==> config.mk <==
export PLATFORM = ihp-sg13g2
export DESIGN_NAME = psmac_seq
export DESIGN_NICKNAME = d
export VERILOG_FILES = /design/src/rtl/psmac_seq.sv
export SDC_FILE = /design/constraint.sdc
export NUM_CORES = 1
export LEC_CHECK = 0
export BUFFER_PORTS_ARGS = -buffer_cell sg13g2_buf_4
export CORE_UTILIZATION = 35
export DETAILED_ROUTE_END_ITERATION = 7
export HOLD_SLACK_MARGIN = 0.05
export REMOVE_ABC_BUFFERS = 1
export SYNTH_ARGS = -nofsm -noshare
export SYNTH_HDL_FRONTEND = slang
export SYNTH_SLANG_ARGS = --single-unit
==> constraint.sdc <==
create_clock -name clk -period 3.3 [get_ports clk]
set_input_delay 0.825 -clock clk [delete_from_list [all_inputs] [get_ports clk]]
set_output_delay 0.825 -clock clk [all_outputs]
set_load 0.05 [all_outputs]
==> src/rtl/psmac_seq.sv <==
// psmac_seq: job sequencer and saturating accumulator for the precision-scalable MAC datapath.
//
// Ports:
//   clk, rst                 clock, asynchronous active-high reset
//   cfg_valid/cfg_ready      job descriptor handshake (cfg_prec, cfg_sx, cfg_sy, cfg_len)
//   in_valid/in_ready        operand beat handshake (in_ip, in_wt)
//   mac_ip, mac_wt           registered operands to the datapath
//   mac_sx, mac_sy           per-slice sign selects to the datapath
//   mac_mode1, mac_mode2     datapath precision mode
//   mac_y                    datapath registered result, returned two cycles after a beat
//   out_valid/out_ready      result handshake (out_acc, out_sat)
module psmac_seq #(
   parameter int unsigned ACC_W = 32,
   parameter int unsigned LEN_W = 8
) (
   input  logic             clk,
   input  logic             rst,
   input  logic             cfg_valid,
   output logic             cfg_ready,
   input  logic [1:0]       cfg_prec,
   input  logic             cfg_sx,
   input  logic             cfg_sy,
   input  logic [LEN_W-1:0] cfg_len,
   input  logic             in_valid,
   output logic             in_ready,
   input  logic [31:0]      in_ip,
   input  logic [31:0]      in_wt,
   output logic [31:0]      mac_ip,
   output logic [31:0]      mac_wt,
   output logic [15:0]      mac_sx,
   output logic [15:0]      mac_sy,
   output logic             mac_mode1,
   output logic             mac_mode2,
   input  logic [15:0]      mac_y,
   output logic             out_valid,
   input  logic             out_ready,
   output logic [ACC_W-1:0] out_acc,
   output logic             out_sat
);

   typedef enum logic [1:0] {StIdle, StRun, StDrain, StDone} state_e;

   state_e           state_q, state_d;
   logic [LEN_W-1:0] rem_q, rem_d;
   logic [31:0]      ip_q, wt_q;
   logic [15:0]      sx_q, sy_q;
   logic             mode1_q, mode2_q;
   logic             ext_q;
   logic             v1_q, v2_q;
   logic [ACC_W-1:0] acc_q, acc_d;
   logic             sat_q, sat_d;

   logic             cfg_hs;
   logic             beat_hs;
   logic [15:0]      mask;
   logic [ACC_W-1:0] y_ext;
   logic [ACC_W:0]   sum;

   assign cfg_hs  = cfg_valid & cfg_ready;
   assign beat_hs = in_valid & in_ready;

   // Slice sign-select pattern: every slice's MSB position carries the sign.
   always_comb begin
      mask = 16'h8888;
      unique case (cfg_prec)
         2'd0:    mask = 16'hFFFF;
         2'd1:    mask = 16'hAAAA;
         default: mask = 16'h8888;
      endcase
   end

   // FSM next state and handshake outputs.
   always_comb begin
      state_d   = state_q;
      rem_d     = rem_q;
      cfg_ready = 1'b0;
      in_ready  = 1'b0;
      out_valid = 1'b0;
      unique case (state_q)
         StIdle: begin
            cfg_ready = 1'b1;
            if (cfg_valid) begin
               rem_d   = cfg_len;
               state_d = (cfg_len == '0) ? StDrain : StRun;
            end
         end
         StRun: begin
            in_ready = (rem_q != '0);
            if (in_valid && (rem_q != '0)) begin
               rem_d = rem_q - LEN_W'(1);
               if (rem_q == LEN_W'(1)) state_d = StDrain;
            end
         end
         StDrain: begin
            // No new beats enter here; once slot 1 is empty the last y is being added this cycle.
            if (!v1_q) state_d = StDone;
         end
         StDone: begin
            out_valid = 1'b1;
            if (out_ready) state_d = StIdle;
         end
         default: state_d = StIdle;
      endcase
   end

   // Extension and saturating accumulation.
   assign y_ext = ext_q ? {{(ACC_W-16){mac_y[15]}}, mac_y} : {{(ACC_W-16){1'b0}}, mac_y};
   assign sum   = {acc_q[ACC_W-1], acc_q} + {y_ext[ACC_W-1], y_ext};

   always_comb begin
      acc_d = acc_q;
      sat_d = sat_q;
      if (cfg_hs) begin
         acc_d = '0;
         sat_d = 1'b0;
      end else if (v2_q) begin
         if (sum[ACC_W] != sum[ACC_W-1]) begin
            // Overflow: the extra sign bit tells which limit to clamp to.
            sat_d = 1'b1;
            acc_d = sum[ACC_W] ? {1'b1, {(ACC_W-1){1'b0}}} : {1'b0, {(ACC_W-1){1'b1}}};
         end else begin
            acc_d = sum[ACC_W-1:0];
         end
      end
   end

   always_ff @(posedge clk or posedge rst) begin
      if (rst) begin
         state_q <= StIdle;
         rem_q   <= '0;
         ip_q    <= '0;
         wt_q    <= '0;
         sx_q    <= '0;
         sy_q    <= '0;
         mode1_q <= 1'b0;
         mode2_q <= 1'b0;
         ext_q   <= 1'b0;
         v1_q    <= 1'b0;
         v2_q    <= 1'b0;
         acc_q   <= '0;
         sat_q   <= 1'b0;
      end else begin
         state_q <= state_d;
         rem_q   <= rem_d;
         acc_q   <= acc_d;
         sat_q   <= sat_d;
         v1_q    <= beat_hs;
         v2_q    <= v1_q;
         if (beat_hs) begin
            ip_q <= in_ip;
            wt_q <= in_wt;
         end
         if (cfg_hs) begin
            mode1_q <= (cfg_prec != 2'd0);
            mode2_q <= cfg_prec[1];
            sx_q    <= cfg_sx ? mask : 16'h0000;
            sy_q    <= cfg_sy ? mask : 16'h0000;
            ext_q   <= cfg_sx | cfg_sy;
         end
      end
   end

   assign mac_ip    = ip_q;
   assign mac_wt    = wt_q;
   assign mac_sx    = sx_q;
   assign mac_sy    = sy_q;
   assign mac_mode1 = mode1_q;
   assign mac_mode2 = mode2_q;
   assign out_acc   = acc_q;
   assign out_sat   = sat_q;

endmodule

==> ihp-sg13g2_excerpts/config.mk <==
# Excerpt of ihp-sg13g2/config.mk
# The design's config.mk overrides what is set with ?=.
export DONT_USE_CELLS += \
sg13g2_lgcp_1 \
sg13g2_sighold \
sg13g2_slgcp_1 \
sg13g2_dfrbp_2
export CORE_MARGIN ?= 17.5
export PLACE_DENSITY ?= 0.65
export MIN_ROUTING_LAYER    ?= Metal2
export MAX_ROUTING_LAYER    ?= Metal5
==> ihp-sg13g2_excerpts/tech.lef <==
# Excerpt of ihp-sg13g2/lef/sg13g2_tech.lef
LAYER Metal2
  TYPE ROUTING ;
  DIRECTION VERTICAL ;
  PITCH 0.48 ;
  WIDTH 0.20 ;
END Metal2
LAYER Metal3
  TYPE ROUTING ;
  DIRECTION HORIZONTAL ;
  PITCH 0.42 ;
  WIDTH 0.20 ;
END Metal3
LAYER Metal4
  TYPE ROUTING ;
  DIRECTION VERTICAL ;
  PITCH 0.48 ;
  WIDTH 0.20 ;
END Metal4
LAYER Metal5
  TYPE ROUTING ;
  DIRECTION HORIZONTAL ;
  PITCH 0.42 ;
  WIDTH 0.20 ;
END Metal5
# Excerpt of ihp-sg13g2/lef/sg13g2_stdcell.lef
SITE CoreSite
  CLASS CORE ;
  SIZE 0.48 BY 3.78 ;
END CoreSite
==> ihp-sg13g2_excerpts/setRC.tcl <==
# Excerpt of ihp-sg13g2/setRC.tcl
# kohm/um and pF/um, for estimates until the routed wires are extracted.
set_layer_rc -layer Metal2 -resistance 2.53519E-03 -capacitance 1.69121E-04
set_layer_rc -layer Metal3 -resistance 1.54329E-03 -capacitance 1.82832E-04
set_layer_rc -layer Metal4 -resistance 6.31424E-04 -capacitance 1.66454E-04
set_layer_rc -layer Metal5 -resistance 6.84051E-04 -capacitance 8.57431E-05
set_wire_rc -signal -resistance 2.07259E-03 -capacitance 1.73072E-04
set_wire_rc -clock -resistance 2.48603E-03 -capacitance 1.44812E-04
==> ihp-sg13g2_excerpts/cells.lib <==
/* Excerpt of the cell library that the flow read, with its values unchanged. It holds, for a
   selection of cell families, the type with the most instances after synthesis of run 1. Some cells
   of the worst setup path after synthesis of run 1 are included. Some of that path's arcs have
   their delay table, with only the index points near the path's slews and loads. Of an arc's
   conditions, only those that set its delay on the path are kept. Other cells, attributes and
   tables are omitted. */
/* ihp-sg13g2/lib/sg13g2_stdcell_typ_1p20V_25C.lib */
library (sg13g2_stdcell_typ_1p20V_25C) {
  delay_model : table_lookup;
  capacitive_load_unit (1,pf);
  leakage_power_unit : "1pW";
  time_unit : "1ns";
  voltage_unit : "1V";
  nom_temperature : 25;
  nom_voltage : 1.2;
  operating_conditions (sg13g2_stdcell_typ_1p20V_25C) {
    process : 1;
    temperature : 25;
    voltage : 1.2;
  }
  lu_table_template (TIMING_DELAY_7x7ds1) {
    variable_1 : input_net_transition;
    variable_2 : total_output_net_capacitance;
  }
  cell (sg13g2_a221oi_1) {
    area : 14.5152;
    pin (Y) {
      direction : "output";
      function : "!((A1*A2)+(B1*B2)+C1)";
      max_capacitance : 0.3;
      timing () {
        related_pin : "B2";
        timing_sense : negative_unate;
        timing_type : combinational;
        when : "(A1 * !A2 * B1 * !C1)";
        cell_rise (TIMING_DELAY_7x7ds1) {
          index_1 ("0.0186, 0.0966");
          index_2 ("0.001, 0.0234");
          values ( \
            "0.107336, 0.3069", \
            "0.136267, 0.33759" \
          );
        }
      }
    }
    pin (A1) {
      direction : "input";
      capacitance : 0.00296655;
    }
    pin (A2) {
      direction : "input";
      capacitance : 0.00300247;
    }
    pin (B1) {
      direction : "input";
      capacitance : 0.00292453;
    }
    pin (B2) {
      direction : "input";
      capacitance : 0.00302059;
    }
    pin (C1) {
      direction : "input";
      capacitance : 0.0028559;
    }
  }
  cell (sg13g2_buf_2) {
    area : 9.072;
    pin (X) {
      direction : "output";
      function : "A";
      max_capacitance : 0.6;
      timing () {
        related_pin : "A";
        timing_sense : positive_unate;
        timing_type : combinational;
        cell_fall (TIMING_DELAY_7x7ds1) {
          index_1 ("0.0186, 0.0966");
          index_2 ("0.001, 0.0468, 0.078");
          values ( \
            "0.0610477, 0.122568, 0.157706", \
            "0.0973287, 0.160149, 0.195372" \
          );
        }
      }
    }
    pin (A) {
      direction : "input";
      capacitance : 0.00261926;
    }
  }
  cell (sg13g2_dfrbpq_1) {
    area : 48.9888;
    cell_leakage_power : 510.516;
    pin (Q) {
      direction : "output";
      function : "IQ";
      max_capacitance : 0.3;
    }
    pin (CLK) {
      direction : "input";
      capacitance : 0.00276968;
    }
    pin (D) {
      direction : "input";
      capacitance : 0.00141962;
    }
    pin (RESET_B) {
      direction : "input";
      capacitance : 0.00508666;
    }
    ff (IQ,IQN) {
      clear : "RESET_B'";
      clocked_on : "CLK";
      next_state : "D";
    }
  }
  cell (sg13g2_inv_1) {
    area : 5.4432;
    cell_leakage_power : 63.0032;
    pin (Y) {
      direction : "output";
      function : "!(A)";
      max_capacitance : 0.3;
    }
    pin (A) {
      direction : "input";
      capacitance : 0.00286745;
    }
  }
  cell (sg13g2_mux2_1) {
    area : 18.144;
    cell_leakage_power : 246.339;
    pin (X) {
      direction : "output";
      function : "(!S*A0)+(S*A1)";
      max_capacitance : 0.3;
    }
    pin (A0) {
      direction : "input";
      capacitance : 0.00278055;
    }
    pin (A1) {
      direction : "input";
      capacitance : 0.00288461;
    }
    pin (S) {
      direction : "input";
      capacitance : 0.00505031;
    }
  }
  cell (sg13g2_nand3b_1) {
    area : 12.7008;
    pin (Y) {
      direction : "output";
      function : "!(!A_N*B*C)";
      max_capacitance : 0.3;
      timing () {
        related_pin : "A_N";
        timing_sense : positive_unate;
        timing_type : combinational;
        cell_rise (TIMING_DELAY_7x7ds1) {
          index_1 ("0.0966, 0.174, 0.3294");
          index_2 ("0.001, 0.0234");
          values ( \
            "0.088347, 0.153572", \
            "0.109583, 0.17525", \
            "0.139806, 0.207043" \
          );
        }
      }
    }
    pin (A_N) {
      direction : "input";
      capacitance : 0.00222256;
    }
    pin (B) {
      direction : "input";
      capacitance : 0.00297309;
    }
    pin (C) {
      direction : "input";
      capacitance : 0.00298984;
    }
  }
  cell (sg13g2_nor2_1) {
    area : 7.2576;
    cell_leakage_power : 82.9235;
    pin (Y) {
      direction : "output";
      function : "!(A+B)";
      max_capacitance : 0.3;
    }
    pin (A) {
      direction : "input";
      capacitance : 0.00304068;
    }
    pin (B) {
      direction : "input";
      capacitance : 0.00291906;
    }
  }
  cell (sg13g2_nor4_1) {
    area : 10.8864;
    pin (Y) {
      direction : "output";
      function : "!(A+B+C+D)";
      max_capacitance : 0.3;
      timing () {
        related_pin : "B";
        timing_sense : negative_unate;
        timing_type : combinational;
        cell_rise (TIMING_DELAY_7x7ds1) {
          index_1 ("0.0186, 0.0966, 0.174");
          index_2 ("0.001, 0.0234");
          values ( \
            "0.110973, 0.377816", \
            "0.136035, 0.404107", \
            "0.152795, 0.425111" \
          );
        }
      }
    }
    pin (A) {
      direction : "input";
      capacitance : 0.00298675;
    }
    pin (B) {
      direction : "input";
      capacitance : 0.003003;
    }
    pin (C) {
      direction : "input";
      capacitance : 0.00297233;
    }
    pin (D) {
      direction : "input";
      capacitance : 0.00283259;
    }
  }
  cell (sg13g2_o21ai_1) {
    area : 9.072;
    cell_leakage_power : 126.64;
    pin (Y) {
      direction : "output";
      function : "!((A1+A2)*B1)";
      max_capacitance : 0.3;
      timing () {
        related_pin : "A1";
        timing_sense : negative_unate;
        timing_type : combinational;
        cell_rise (TIMING_DELAY_7x7ds1) {
          index_1 ("0.0186, 0.0966");
          index_2 ("0.001, 0.0234");
          values ( \
            "0.0668415, 0.223627", \
            "0.0953483, 0.256032" \
          );
        }
      }
    }
    pin (A1) {
      direction : "input";
      capacitance : 0.00337155;
    }
    pin (A2) {
      direction : "input";
      capacitance : 0.0033406;
    }
    pin (B1) {
      direction : "input";
      capacitance : 0.00320963;
    }
  }
  cell (sg13g2_or2_1) {
    area : 9.072;
    pin (X) {
      direction : "output";
      function : "(A+B)";
      max_capacitance : 0.3;
      timing () {
        related_pin : "B";
        timing_sense : positive_unate;
        timing_type : combinational;
        cell_fall (TIMING_DELAY_7x7ds1) {
          index_1 ("0.0966, 0.174");
          index_2 ("0.001, 0.0234");
          values ( \
            "0.117977, 0.183621", \
            "0.140645, 0.207804" \
          );
        }
      }
    }
    pin (A) {
      direction : "input";
      capacitance : 0.00246875;
    }
    pin (B) {
      direction : "input";
      capacitance : 0.00229712;
    }
  }
}
==> Word-level counts from Yosys, hierarchy flattened <==
Cells that the tools add are included.
{ "word_totals": {"rom_bits": 0, "latchBits": 0, "ram_bits": 0, "n_memories": 0, "input_bits": 97, "word_cells": 65, "register_bits": 144} }
{ "classes": {"multipliers": 0, "n_mux": 24, "shifts": 0, "magnitude_cmp": 0, "n_eq_ne": 11, "div_mod_pow": 0, "n_addsub": 2, "bitwise_logic": 3, "n_reduce_logical": 12} }
{ "op_table": {"columns": ["cell", "n"], "rows": [
  ["two-way mux 32 bit", 5],
  ["adder 32 x 32 -> 33 bit", 1],
  ["two-way mux 16 bit", 2],
  ["one-hot mux 15 bit (2 select lines)", 1],
  ["two-way mux 8 bit", 2],
  ["one-hot mux 8 bit (2 select lines)", 1],
  ["two-way mux 2 bit", 6],
  ["!= test 2 bit, second input constant", 5],
  ["equality test 8 x 1 -> 1 bit, second input constant", 1],
  ["zero test 8 bit", 1],
  ["one-hot mux 2 bit (4 select lines)", 1],
  ["nonzero test 2 bit", 4],
  ["nonzero test 8 bit", 1],
  ["subtractor 8 x 1 -> 8 bit, second input constant", 1],
  ["two-way mux 1 bit", 6],
  ["AND reduction 5 bit", 1],
  ["equality test 2 x 1 -> 1 bit, second input constant", 2],
  ["equality test 2 bit, second input constant", 2],
  ["zero test 2 bit", 2],
  ["AND reduction 3 bit", 1],
  ["AND 1 bit", 2],
  ["AND reduction 2 bit", 1],
  ["logical AND 1 bit", 1],
  ["!= test 1 bit", 1],
  ["bitwise OR 1 bit", 1]
]} }

==> Logic depth before layout (Yosys ltp) <==
Gate-level depths: netlist of run 1.
{ "logic_depth": {"depth_word": 6, "mapped_depth": 14, "depth_no_buf": 9} }

==> Worst setup path before layout of run 1 <==
No wires, ideal clock.
{ "synth_path": {"path_type": "input -> register", "startpoint": "in mac_y[1]", "endpoint": "reg acc_q[18] (netlist: out_acc[18])", "t_required_ns": 3.181, "stages": 13, "n_path_buf": 5, "t_arrival_ns": 2.183, "setup_slack_ns": 0.997, "cell_sequence": "buf_1 nor2_1 o21ai_1 a22oi_1 buf_2 a221oi_1 buf_4 a221oi_1 or2_1 buf_2 buf_8 nor4_1 nand3b_1"} }
{ "synth_between": {"elab_chain_len": 6} }
{ "synth_lines": {"columns": ["element", "line_no", "rtl"], "rows": [
  ["start: declaration", "34", "input logic [15:0] mac_y,"],
  ["two-way mux 32 bit *", "107", "assign y_ext = ext_q ? {{(ACC_W-16){mac_y[15]}}, mac_y} : {{(ACC_W-16){1'b0}}, mac_y};"],
  ["adder 32 x 32 -> 33 bit *", "108", "assign sum = {acc_q[ACC_W-1], acc_q} + {y_ext[ACC_W-1], y_ext};"],
  ["two-way mux 32 bit or != test 1 bit (tied branches)", "120, 117", null],
  ["two-way mux 32 bit *", "117", "if (sum[ACC_W] != sum[ACC_W-1]) begin"],
  ["two-way mux 32 bit *", "116", "end else if (v2_q) begin"],
  ["two-way mux 32 bit *", "113", "if (cfg_hs) begin"],
  ["end signal: assignment", "140", "acc_q <= '0;"],
  ["end signal: assignment", "145", "acc_q <= acc_d;"],
  ["end: declaration", "50", "logic [ACC_W-1:0] acc_q, acc_d;"]
]} }
Every way passes the cells marked *; elsewhere a longest branch is shown, timed or not. The select of a mux whose other input is x is not followed.
A chain may end at the register's enable or synchronous reset.

==> Final worst setup path of run 1 <==
{ "layout_path": {"startpoint": "in mac_y[13]", "endpoint": "reg acc_q[18] (netlist: out_acc[18])"} }
The elaborated chain is that of the path after synthesis.

==> The excerpt's cells in the synthesized netlist of run 1 <==
{ "synth_cell_usage": {"columns": ["lib_cell", "n", "total_area_um2"], "rows": [
  ["dfrbpq_1", 118, 5780.7],
  ["mux2_1", 75, 1360.8],
  ["o21ai_1", 68, 616.9],
  ["inv_1", 52, 283.0],
  ["nor2_1", 50, 362.9],
  ["buf_2", 17, 154.2],
  ["a221oi_1", 16, 232.2],
  ["nor4_1", 15, 163.3],
  ["nand3b_1", 5, 63.5],
  ["or2_1", 5, 45.4],
  ["types not in the excerpt (25)", 355, 3732.4],
  ["all cells", 776, 12795.3]
]} }

==> Worst setup path after synthesis of run 1, arc by arc <==
No wires, ideal clock.
{ "synth_launch": {"path_type": "input -> register", "port_arrival_ns": 0.8250} }
{ "synth_path_arcs": {"columns": ["lib_cell", "arc", "edges", "input_slew_ns", "fanout", "load_pF", "cell_delay_ns", "out_arrival_ns"], "rows": [
  ["buf_1", "A to X", "rise to rise", 0.0000, 6, 0.0199, 0.0969, 0.9219],
  ["nor2_1", "B to Y", "rise to fall", 0.0894, 2, 0.0061, 0.0581, 0.9800],
  ["o21ai_1", "A1 to Y", "fall to rise", 0.0434, 1, 0.0032, 0.0912, 1.0712],
  ["a22oi_1", "B1 to Y", "rise to fall", 0.0844, 1, 0.0026, 0.0683, 1.1395],
  ["buf_2", "A to X", "fall to fall", 0.0804, 9, 0.0288, 0.1278, 1.2672],
  ["a221oi_1", "B2 to Y", "fall to rise", 0.0571, 1, 0.0039, 0.1472, 1.4145],
  ["buf_4", "A to X", "rise to rise", 0.1192, 8, 0.0290, 0.1446, 1.5591],
  ["a221oi_1", "A1 to Y", "rise to fall", 0.0494, 3, 0.0082, 0.0987, 1.6578],
  ["or2_1", "B to X", "fall to fall", 0.1020, 1, 0.0026, 0.1242, 1.7820],
  ["buf_2", "A to X", "fall to fall", 0.0284, 4, 0.0225, 0.0945, 1.8765],
  ["buf_8", "A to X", "fall to fall", 0.0470, 10, 0.0264, 0.0856, 1.9621],
  ["nor4_1", "B to Y", "fall to rise", 0.0264, 1, 0.0022, 0.1284, 2.0905],
  ["nand3b_1", "A_N to Y", "rise to rise", 0.1087, 1, 0.0014, 0.0929, 2.1833]
]} }
{ "synth_capture": {"t_arrival_ns": 2.1833, "t_required_ns": 3.1806, "setup_slack_ns": 0.9973} }

==> results.yml, run 1 <==
timing:
  fin_ws_ns: 0.7683
  clock.fmax_mhz: 395.0
  finalSetupTns_ns: 0
  tightest_slew_ns: 0.3787
  drv_slew: 0
  rsz0062_at_grt: "no"
  hold_viol_final: 0
  setup_viol: 0
  fin_crit_ns: 2.532
  drv_fanout: 1
  fin_crit_sh: 0.7672
  hold_slack_ns: 0.2153
  finClkSkew_ns: 0.006594
  maxSlewHeadroom: 0.8490
floorplan:
  die_x_um: 226.2
  initial_core_util: 0.3553
  coreArea_sq_um: 36020
  die_h_um: 226.2
  dieArea_sq_um: 51170
  pin_count: 231
  tapCellCount: 0
  rows: 50
place:
  place_congestion: 0.6323
  dp_cells: 994
  pre_cts_ws_ns: 0.4379
  dpl_cell_area_sq_um: 15750
  place_hpwl_um: 25830
  port_buffers: 230
final_layout:
  seq_area_sq_um: 5781
  fin_util: 0.4806
  multi_input_area_sq_um: 5850
  nets: 1142
  layout_common_cells: "230 x buf_4, 118 x dfrbpq_1, 75 x mux2_1"
  fill_cells: 2101
  antenna_cells: 0
  areaGrowthSynthToFinish_pct: 35.26
  design_area_sq_um: 17310
  layout_commonest_cell: "buf_4"
  fin_cells: 1053
  drive_above_1_share: 0.2754
pwr:
  power.total_mw: 9.356
  pwr_density_cell_nw_per_um2: 540.5
  p_leak_nw: 1309
  vdd.ir_drop.worst_v: 0.005704
routing:
  antenna_left: 0
  vias_per_cell: 6.157
  detail_route.first_pass.iterations: 5
  dr_total_vias: 6483
  drtIter0Drc: 311
  drc: 0
  wirelength_um: 32110
  wl_per_cell_um: 30.49
critical_path:
  start_kind: "input pin"
  critical-path-top-delay-family: "compound AO/OA/AOI/OAI gates"
  slowest_delay_ns: 0.29
  crit_type: "in -> reg"
  worst_path_max_delay_cell: "a221oi_1"
  cp_max_fo: 8
  cp_data_required_time_ns: 3.54
  critical_path.cell_chain: "buf_4 -> buf_1 -> nand2_1 -> o21ai_1 -> o21ai_1 -> a221oi_1 -> a221oi_1 -> or2_1 -> buf_1 -> nor4_1 -> nand3b_1"
  cp_num_buf_inv: 3
  crit_arrival_ns: 2.77
  critPathCaptureType: "flop"
global_route:
  metal4_usage: 0.001112
  gr-usage-metal2: 0.1804
  grt_max_degree: 17
  globalRoutemetal3Util: 0.1513
  grt_pass1_vias: 6995
  gr-total-overflow: 0
  grt_usage: 0.08269
  grt_busiest_layer: "Metal2"
  antenna_found_initial: 0
  grt_pass1_wl_um: 48810
clock_network:
  clockBufferDepth: 3
  cts_tree: "done"
  numClockSinks: 118
  hold_buffers: 0
  cts_setup_buffers: 0
  ctsResizeCount: 0
  clkSlewWorstSetupHoldPaths_ns: 0.02
  cts_buffers: 49
  htreeDepth: 5
  cts-root-buf: "buf_8"
  insertion_delay_ns: 0.37
logic_synthesis:
  synthCells: 776
  avgSynthCellArea_sq_um: 16.49
  ys_seq_elements: 118
  synth.distinct_cells: 35
  ys_warn_count: 1
  synth-main-ff-cell: "dfrbpq_1"
  yosysSeqAreaShare: 0.4518
  syn_area_sq_um: 12800
status:
  failed_checks: "max-fanout violations"
  status: "finished with violations"
worst_hold_path:
  min_path_type: "reg -> reg"
job:
  max-cap-violations: 0
-- final timing paths --
kind,startpoint,endpoint,slack (ns),cells past startpoint
worst min register to register,v1_q,v2_q,0.22,0
min in group asynchronous,rst,out_acc[25],0.72,2
worst max register to register,rem_q[0],mac_ip[21],1.06,9
max in group asynchronous,rst,out_acc[11],1.75,5
worst max-delay path,mac_y[13],out_acc[18],0.77,11
worst min-delay path,v1_q,v2_q,0.22,0
-- per-layer routing --
metal / vias up / routed length, um
Metal2: 2983 / 15050
Metal1: 3380 / -
Metal4: 2 / 631
Metal3: 118 / 16420
Metal5: - / 4
-- cells by family after synthesis --
family	synth area share
simple gates	0.1666
compound gates	0.1614
buf+inv	0.09118
flops	0.4518
mux	0.1064
xor+xnor	0.02269
-- synthesized netlist by cell type (15+ instances only) --
| library cell | instances | share of area |
|---|---|---|
| dfrbpq_1 | 118 | 0.45 |
| mux2_1 | 75 | 0.11 |
| o21ai_1 | 68 | 0.048 |
| inv_1 | 52 | 0.022 |
| nor2_1 | 50 | 0.028 |
| buf_1 | 44 | 0.025 |
| a22oi_1 | 43 | 0.036 |
| nand2_1 | 39 | 0.022 |
| a21o_1 | 35 | 0.035 |
| a21oi_1 | 32 | 0.023 |
| nand3_1 | 32 | 0.023 |
| nor3_1 | 23 | 0.016 |
| and2_1 | 21 | 0.015 |
| buf_2 | 17 | 0.012 |
| a221oi_1 | 16 | 0.018 |
| nand4_1 | 16 | 0.014 |
| nor4_1 | 15 | 0.013 |
-- power breakdown --
part           internal [mW]  switching, mW  total (mW)
Clock                   1.44          0.572        2.02
Combinational           1.58           2.52        4.09
Sequential              2.85          0.395        3.24
-- final cells by class --
class,instances,share of cell area
repair buffers,298,0.2217
clock buffers,49,0.08690
inverters,52,0.01635
multi-input cells,526,0.3379
flip-flops and latches,118,0.3340
clock inverters,10,0.003145
-- registers in the layout (all words and copies together), names as in the netlist --
signal and count:
mac_mode2 1, mac_mode1 1, rem_q 8, mac_sx 3, mac_sy 3, v2_q 1, out_sat 1, ext_q 1
out_acc 32, mac_wt 32, mac_ip 32, v1_q 1, state_q 2
(Power assumes the default switching activity.)
==> run 2, diff against run 1 <==
==> constraint.sdc (replaced) <==
create_clock -name clk -period 2.5 [get_ports clk]
set_input_delay 0.625 -clock clk [delete_from_list [all_inputs] [get_ports clk]]
set_output_delay 0.625 -clock clk [all_outputs]
set_load 0.05 [all_outputs]
==> results.yml, run 2 (synthesis results as in run 1) <==
status:
  status: "finished with violations"
  failed_checks: "max-fanout violations"
global_route:
  grt_usage: 0.08377
  grt_max_degree: 17
  grt_busiest_layer: "Metal2"
  grt_pass1_wl_um: 49290
  metal4_usage: 0.0005989
  globalRoutemetal3Util: 0.1506
  grt_pass1_vias: 7047
  antenna_found_initial: 0
  gr-total-overflow: 0
  gr-usage-metal2: 0.1868
clock_network:
  clkSlewWorstSetupHoldPaths_ns: 0.03
  htreeDepth: 5
  clockBufferDepth: 3
  ctsResizeCount: 0
  hold_buffers: 0
  insertion_delay_ns: 0.37
  cts-root-buf: "buf_8"
  numClockSinks: 118
  cts_tree: "done"
  cts_setup_buffers: 0
  cts_buffers: 49
critical_path:
  critPathCaptureType: "primary output"
  cp_data_required_time_ns: 1.88
  crit_start: "rem_q[0]"
  worst_r2r_endpoint: "out_acc[24]"
  reg2reg_depth: 10
  crit_type: "reg -> out"
  reg2reg_setup_slack_ns: 0.43
  start_kind: "flop"
  r2r-start: "out_acc[23]"
  crit_arrival_ns: 1.51
  cp_max_fo: 7
timing:
  maxSlewHeadroom: 0.8675
  finalSetupTns_ns: 0
  clock.fmax_mhz: 468.0
  drv_slew: 0
  rsz0062_at_grt: "no"
  setup_viol: 0
  hold_viol_final: 0
  fin_crit_sh: 0.8547
  tightest_slew_ns: 0.3322
  fin_crit_ns: 2.137
  drv_fanout: 1
  finClkSkew_ns: 0.009658
floorplan:
  tapCellCount: 0
  die_h_um: 226.2
  pin_count: 231
  initial_core_util: 0.3553
  coreArea_sq_um: 36020
  die_x_um: 226.2
  rows: 50
  dieArea_sq_um: 51170
worst_hold_path:
  hold_path_startpoint: "v1_q"
  worstHoldPathCells: 0
  whs_endpoint: "v2_q"
  min_path_type: "reg -> reg"
final_layout:
  drive_above_1_share: 0.2739
  layout_common_cells: "231 x buf_4, 118 x dfrbpq_1, 84 x buf_1"
  areaGrowthSynthToFinish_pct: 36.74
  fill_cells: 2055
  fin_cells: 1077
  antenna_cells: 0
  nets: 1166
  layout_commonest_cell: "buf_4"
routing:
  wirelength_um: 32370
  drtIter0Drc: 415
  antenna_left: 0
  wl_per_cell_um: 30.05
  dr_total_vias: 6633
  vias_per_cell: 6.159
  drc: 0
  detail_route.first_pass.iterations: 5
pwr:
  p_leak_nw: 1309
  vdd.ir_drop.worst_v: 0.01449
  pwr_density_cell_nw_per_um2: 707.7
place:
  place_congestion: 0.6356
  place_hpwl_um: 26070
  dp_cells: 1018
  port_buffers: 230
job:
  max-cap-violations: 0
[run 2: per-stage QoR]
step,area [sq um],total power [mW],setup slack (ns),hold slack (ns),utilization
3_5_place_dp,15940,9.747,0.1028,0.2033,0.4426
5_1_grt,17500,12.98,0.2163,0.2422,0.4858
6_report,17500,12.38,0.3633,0.2138,0.4858
2_1_floorplan,11910,7.704,-0.7117,0.1928,-
3_3_place_gp,15940,9.702,0.07355,0.2083,0.4426
4_1_cts,17500,12.45,0.3535,0.2244,0.4858
[run 2: where the power goes]
group	switching, mW	internal [mW]
logic	3.32	2.12
clock network	0.762	1.90
registers	0.516	3.76
total	4.60	7.79
[run 2: routing by layer]
metal,vias to the layer above,wire length (um)
Metal1,3438,-
Metal2,3024,14910
Metal3,169,16550
Metal4,2,903
Metal5,-,7
[run 2: worst max-delay path, cell delays in order, from the launching register on]
cell and delay [ns]:
dfrbpq_1 0.22, nor4_1 0.27, nor2b_1 0.25, and2_1 0.14, a21oi_1 0.12, buf_4 0.14
[run 2: layout make-up]
| type | instances | area [sq um] | area share |
|---|---|---|---|
| inverters | 52 | 283.0 | 0.01618 |
| clock buffers | 49 | 1504 | 0.08596 |
| multi-input cells | 526 | 5850 | 0.3343 |
| flip-flops and latches | 118 | 5781 | 0.3304 |
| clock inverters | 10 | 54.43 | 0.003111 |
| repair buffers | 322 | 4026 | 0.2301 |
[run 2: worst max-delay path by stage]
| stage | endpoint | slack, ns | cells after the start |
|---|---|---|---|
| after detailed placement | out_acc[24] | 0.10 | 11 |
| final | in_ready | 0.36 | 5 |
| after CTS | in_ready | 0.35 | 5 |
| after global routing | in_ready | 0.22 | 5 |
| after floorplan | rem_q[3] | -0.71 | 8 |
| after global placement | out_acc[24] | 0.07 | 11 |
==> run 3, diff against run 2 <==
--- a/config.mk
+++ b/config.mk
@@ -7,6 +7,7 @@
 export LEC_CHECK = 0
 export BUFFER_PORTS_ARGS = -buffer_cell sg13g2_buf_4
 export CORE_UTILIZATION = 35
+export CTS_BUF_LIST = sg13g2_buf_4 sg13g2_buf_8
 export DETAILED_ROUTE_END_ITERATION = 7
 export HOLD_SLACK_MARGIN = 0.05
 export REMOVE_ABC_BUFFERS = 1
==> constraint.sdc (replaced) <==
create_clock -name clk -period 1.82 [get_ports clk]
set_input_delay 0.455 -clock clk [delete_from_list [all_inputs] [get_ports clk]]
set_output_delay 0.455 -clock clk [all_outputs]
set_load 0.05 [all_outputs]
==> results.yml, run 3 (synthesis results as in run 1) <==
critical_path:
  start_kind: "input pin"
  critPathCaptureType: "flop"
  critical-path-top-delay-family: "compound AO/OA/AOI/OAI gates"
  crit_arrival_ns: 1.98
  cp_data_required_time_ns: 1.99
  crit_type: "in -> reg"
  reg2reg_setup_slack_ns: 0.03
  cp_num_buf_inv: 4
  slowest_delay_ns: 0.24
  worst_r2r_endpoint: "out_acc[30]"
  critical_path.cell_chain: "buf_4 -> a22oi_1 -> buf_2 -> nand3_1 -> nor3_2 -> a221oi_1 -> buf_2 -> a221oi_1 -> or2_2 -> buf_8 -> a21oi_2 -> a221oi_1 -> a221oi_1"
  crit_top_cell: "a221oi_1"
  reg2reg_depth: 12
  cp_max_fo: 6
  r2r-start: "out_acc[7]"
  worst_path_max_delay_cell: "a221oi_1"
global_route:
  grt_max_degree: 17
  grt_pass1_wl_um: 51420
  grt_usage: 0.08729
  gr-usage-metal2: 0.1994
  gr-total-overflow: 0
  grt_busiest_layer: "Metal2"
  grt_pass1_vias: 7491
  antenna_found_initial: 0
  globalRoutemetal3Util: 0.1535
  metal4_usage: 0.0002567
routing:
  wirelength_um: 34130
  drc: 0
  dr_total_vias: 7151
  vias_per_cell: 5.833
  detail_route.first_pass.iterations: 5
  drtIter0Drc: 398
  antenna_left: 0
  wl_per_cell_um: 27.84
floorplan:
  die_x_um: 226.2
  pin_count: 231
  coreArea_sq_um: 36020
  tapCellCount: 0
  dieArea_sq_um: 51170
  die_h_um: 226.2
  rows: 50
  initial_core_util: 0.3553
timing:
  hold_viol_final: 0
  finClkSkew_ns: 0.006322
  fin_ws_ns: 0.008542
  tightest_slew_ns: 0.3623
  clock.fmax_mhz: 552.0
  drv_slew: 0
  hold_slack_ns: 0.2209
  drv_fanout: 1
  rsz0062_at_grt: "yes"
  fin_crit_sh: 0.9953
  maxSlewHeadroom: 0.8555
  setup_viol: 0
  fin_crit_ns: 1.811
clock_network:
  cts-root-buf: "buf_8"
  htreeDepth: 5
  insertion_delay_ns: 0.30
  clockBufferDepth: 3
  cts_buffers: 49
  numClockSinks: 118
  hold_buffers: 0
  clkSlewWorstSetupHoldPaths_ns: 0.03
  cts_tree: "done"
final_layout:
  fill_cells: 2063
  nets: 1315
  layout_common_cells: "235 x buf_4, 189 x buf_1, 107 x dfrbpq_1"
  antenna_cells: 0
  multi_input_area_sq_um: 5997
  drive_above_1_share: 0.3067
  layout_commonest_cell: "buf_4"
  fin_util: 0.5213
  areaGrowthSynthToFinish_pct: 46.72
  seq_area_sq_um: 5801
job:
  max-cap-violations: 0
status:
  failed_checks: "max-fanout violations"
  status: "finished with violations"
worst_hold_path:
  worstHoldPathCells: 0
  min_path_type: "reg -> reg"
  whs_endpoint: "v2_q"
  hold_path_startpoint: "v1_q"
place:
  place_congestion: 0.6322
  pre_cts_ws_ns: -0.3089
  place_hpwl_um: 27280
  port_buffers: 230
pwr:
  vdd.ir_drop.worst_v: 0.01128
  pwr_density_cell_nw_per_um2: 912.9
  p_leak_nw: 1230
[run 3: worst max path at each step]
| stage | startpoint | cells after the start | to | slack [ns] |
|---|---|---|---|---|
| final | mac_y[6] | 13 | out_acc[30] | 0.009 |
| after global routing | out_acc[7] | 14 | out_acc[30] | -0.11 |
| after CTS | out_acc[20] | 10 | out_acc[8] | 0.002 |
| after detailed placement | mac_y[6] | 12 | out_acc[18] | -0.31 |
| after global placement | mac_y[15] | 11 | out_acc[1] | -0.33 |
| after floorplan | state_q[1] | 8 | rem_q[3] | -1.39 |
[run 3: worst register-to-register path, stage by stage (launching register included)]
cell      delay, ns
dfrbpq_2       0.19
a22oi_1        0.12
buf_2          0.12
nand3_1        0.16
nor3_2         0.12
a221oi_1       0.09
buf_2          0.11
a221oi_1       0.24
or2_2          0.18
buf_8          0.10
a21oi_2        0.03
a221oi_1       0.14
a221oi_1       0.06
[run 3: what timing repair did]
action / CTS / global route
pin swaps: 3 / 53
gates cloned: 0 / 0
setup buffers: 1 / 30
setup endpoints to repair: 21 / 41
gates resized for setup: 3 / 53
hold endpoints to repair: 0 / 0
[run 3: report_power, final]
group | switching [mW] | internal [mW]
logic | 4.89 | 3.51
registers | 0.633 | 5.19
clock network | 0.936 | 1.98
[run 3: routing by layer]
layer   up-vias  routed length [um]  part of all wire
Metal1     3727                   -                 -
Metal2     3281               16570              0.49
Metal3      143               16790              0.49
Metal4        0                 771             0.023
Metal5        -                   0                 0
[run 3: final cells by class]
| cell class | count | area share |
|---|---|---|
| Clock inverter | 10 | 0.002899 |
| Clock buffer | 49 | 0.06156 |
| Timing Repair Buffer | 471 | 0.2921 |
| Sequential cell | 118 | 0.3089 |
| Multi-Input combinational cell | 526 | 0.3194 |
| Inverter | 52 | 0.01508 |
[run 3: per-stage QoR]
| stage | TNS, ns | area, sq um | std cells | total power [mW] |
|---|---|---|---|---|
| after global routing | -1.491 | 18780 | 1226 | 17.94 |
| after detailed placement | -8.344 | 17060 | 1139 | 13.92 |
| after CTS | 0 | 18290 | 1199 | 16.89 |
| final | 0 | 18780 | 1226 | 17.14 |
| after global placement | -9.538 | 17050 | 1138 | 13.84 |
| after floorplan | -189.24 | 11910 | 696 | 10.58 |
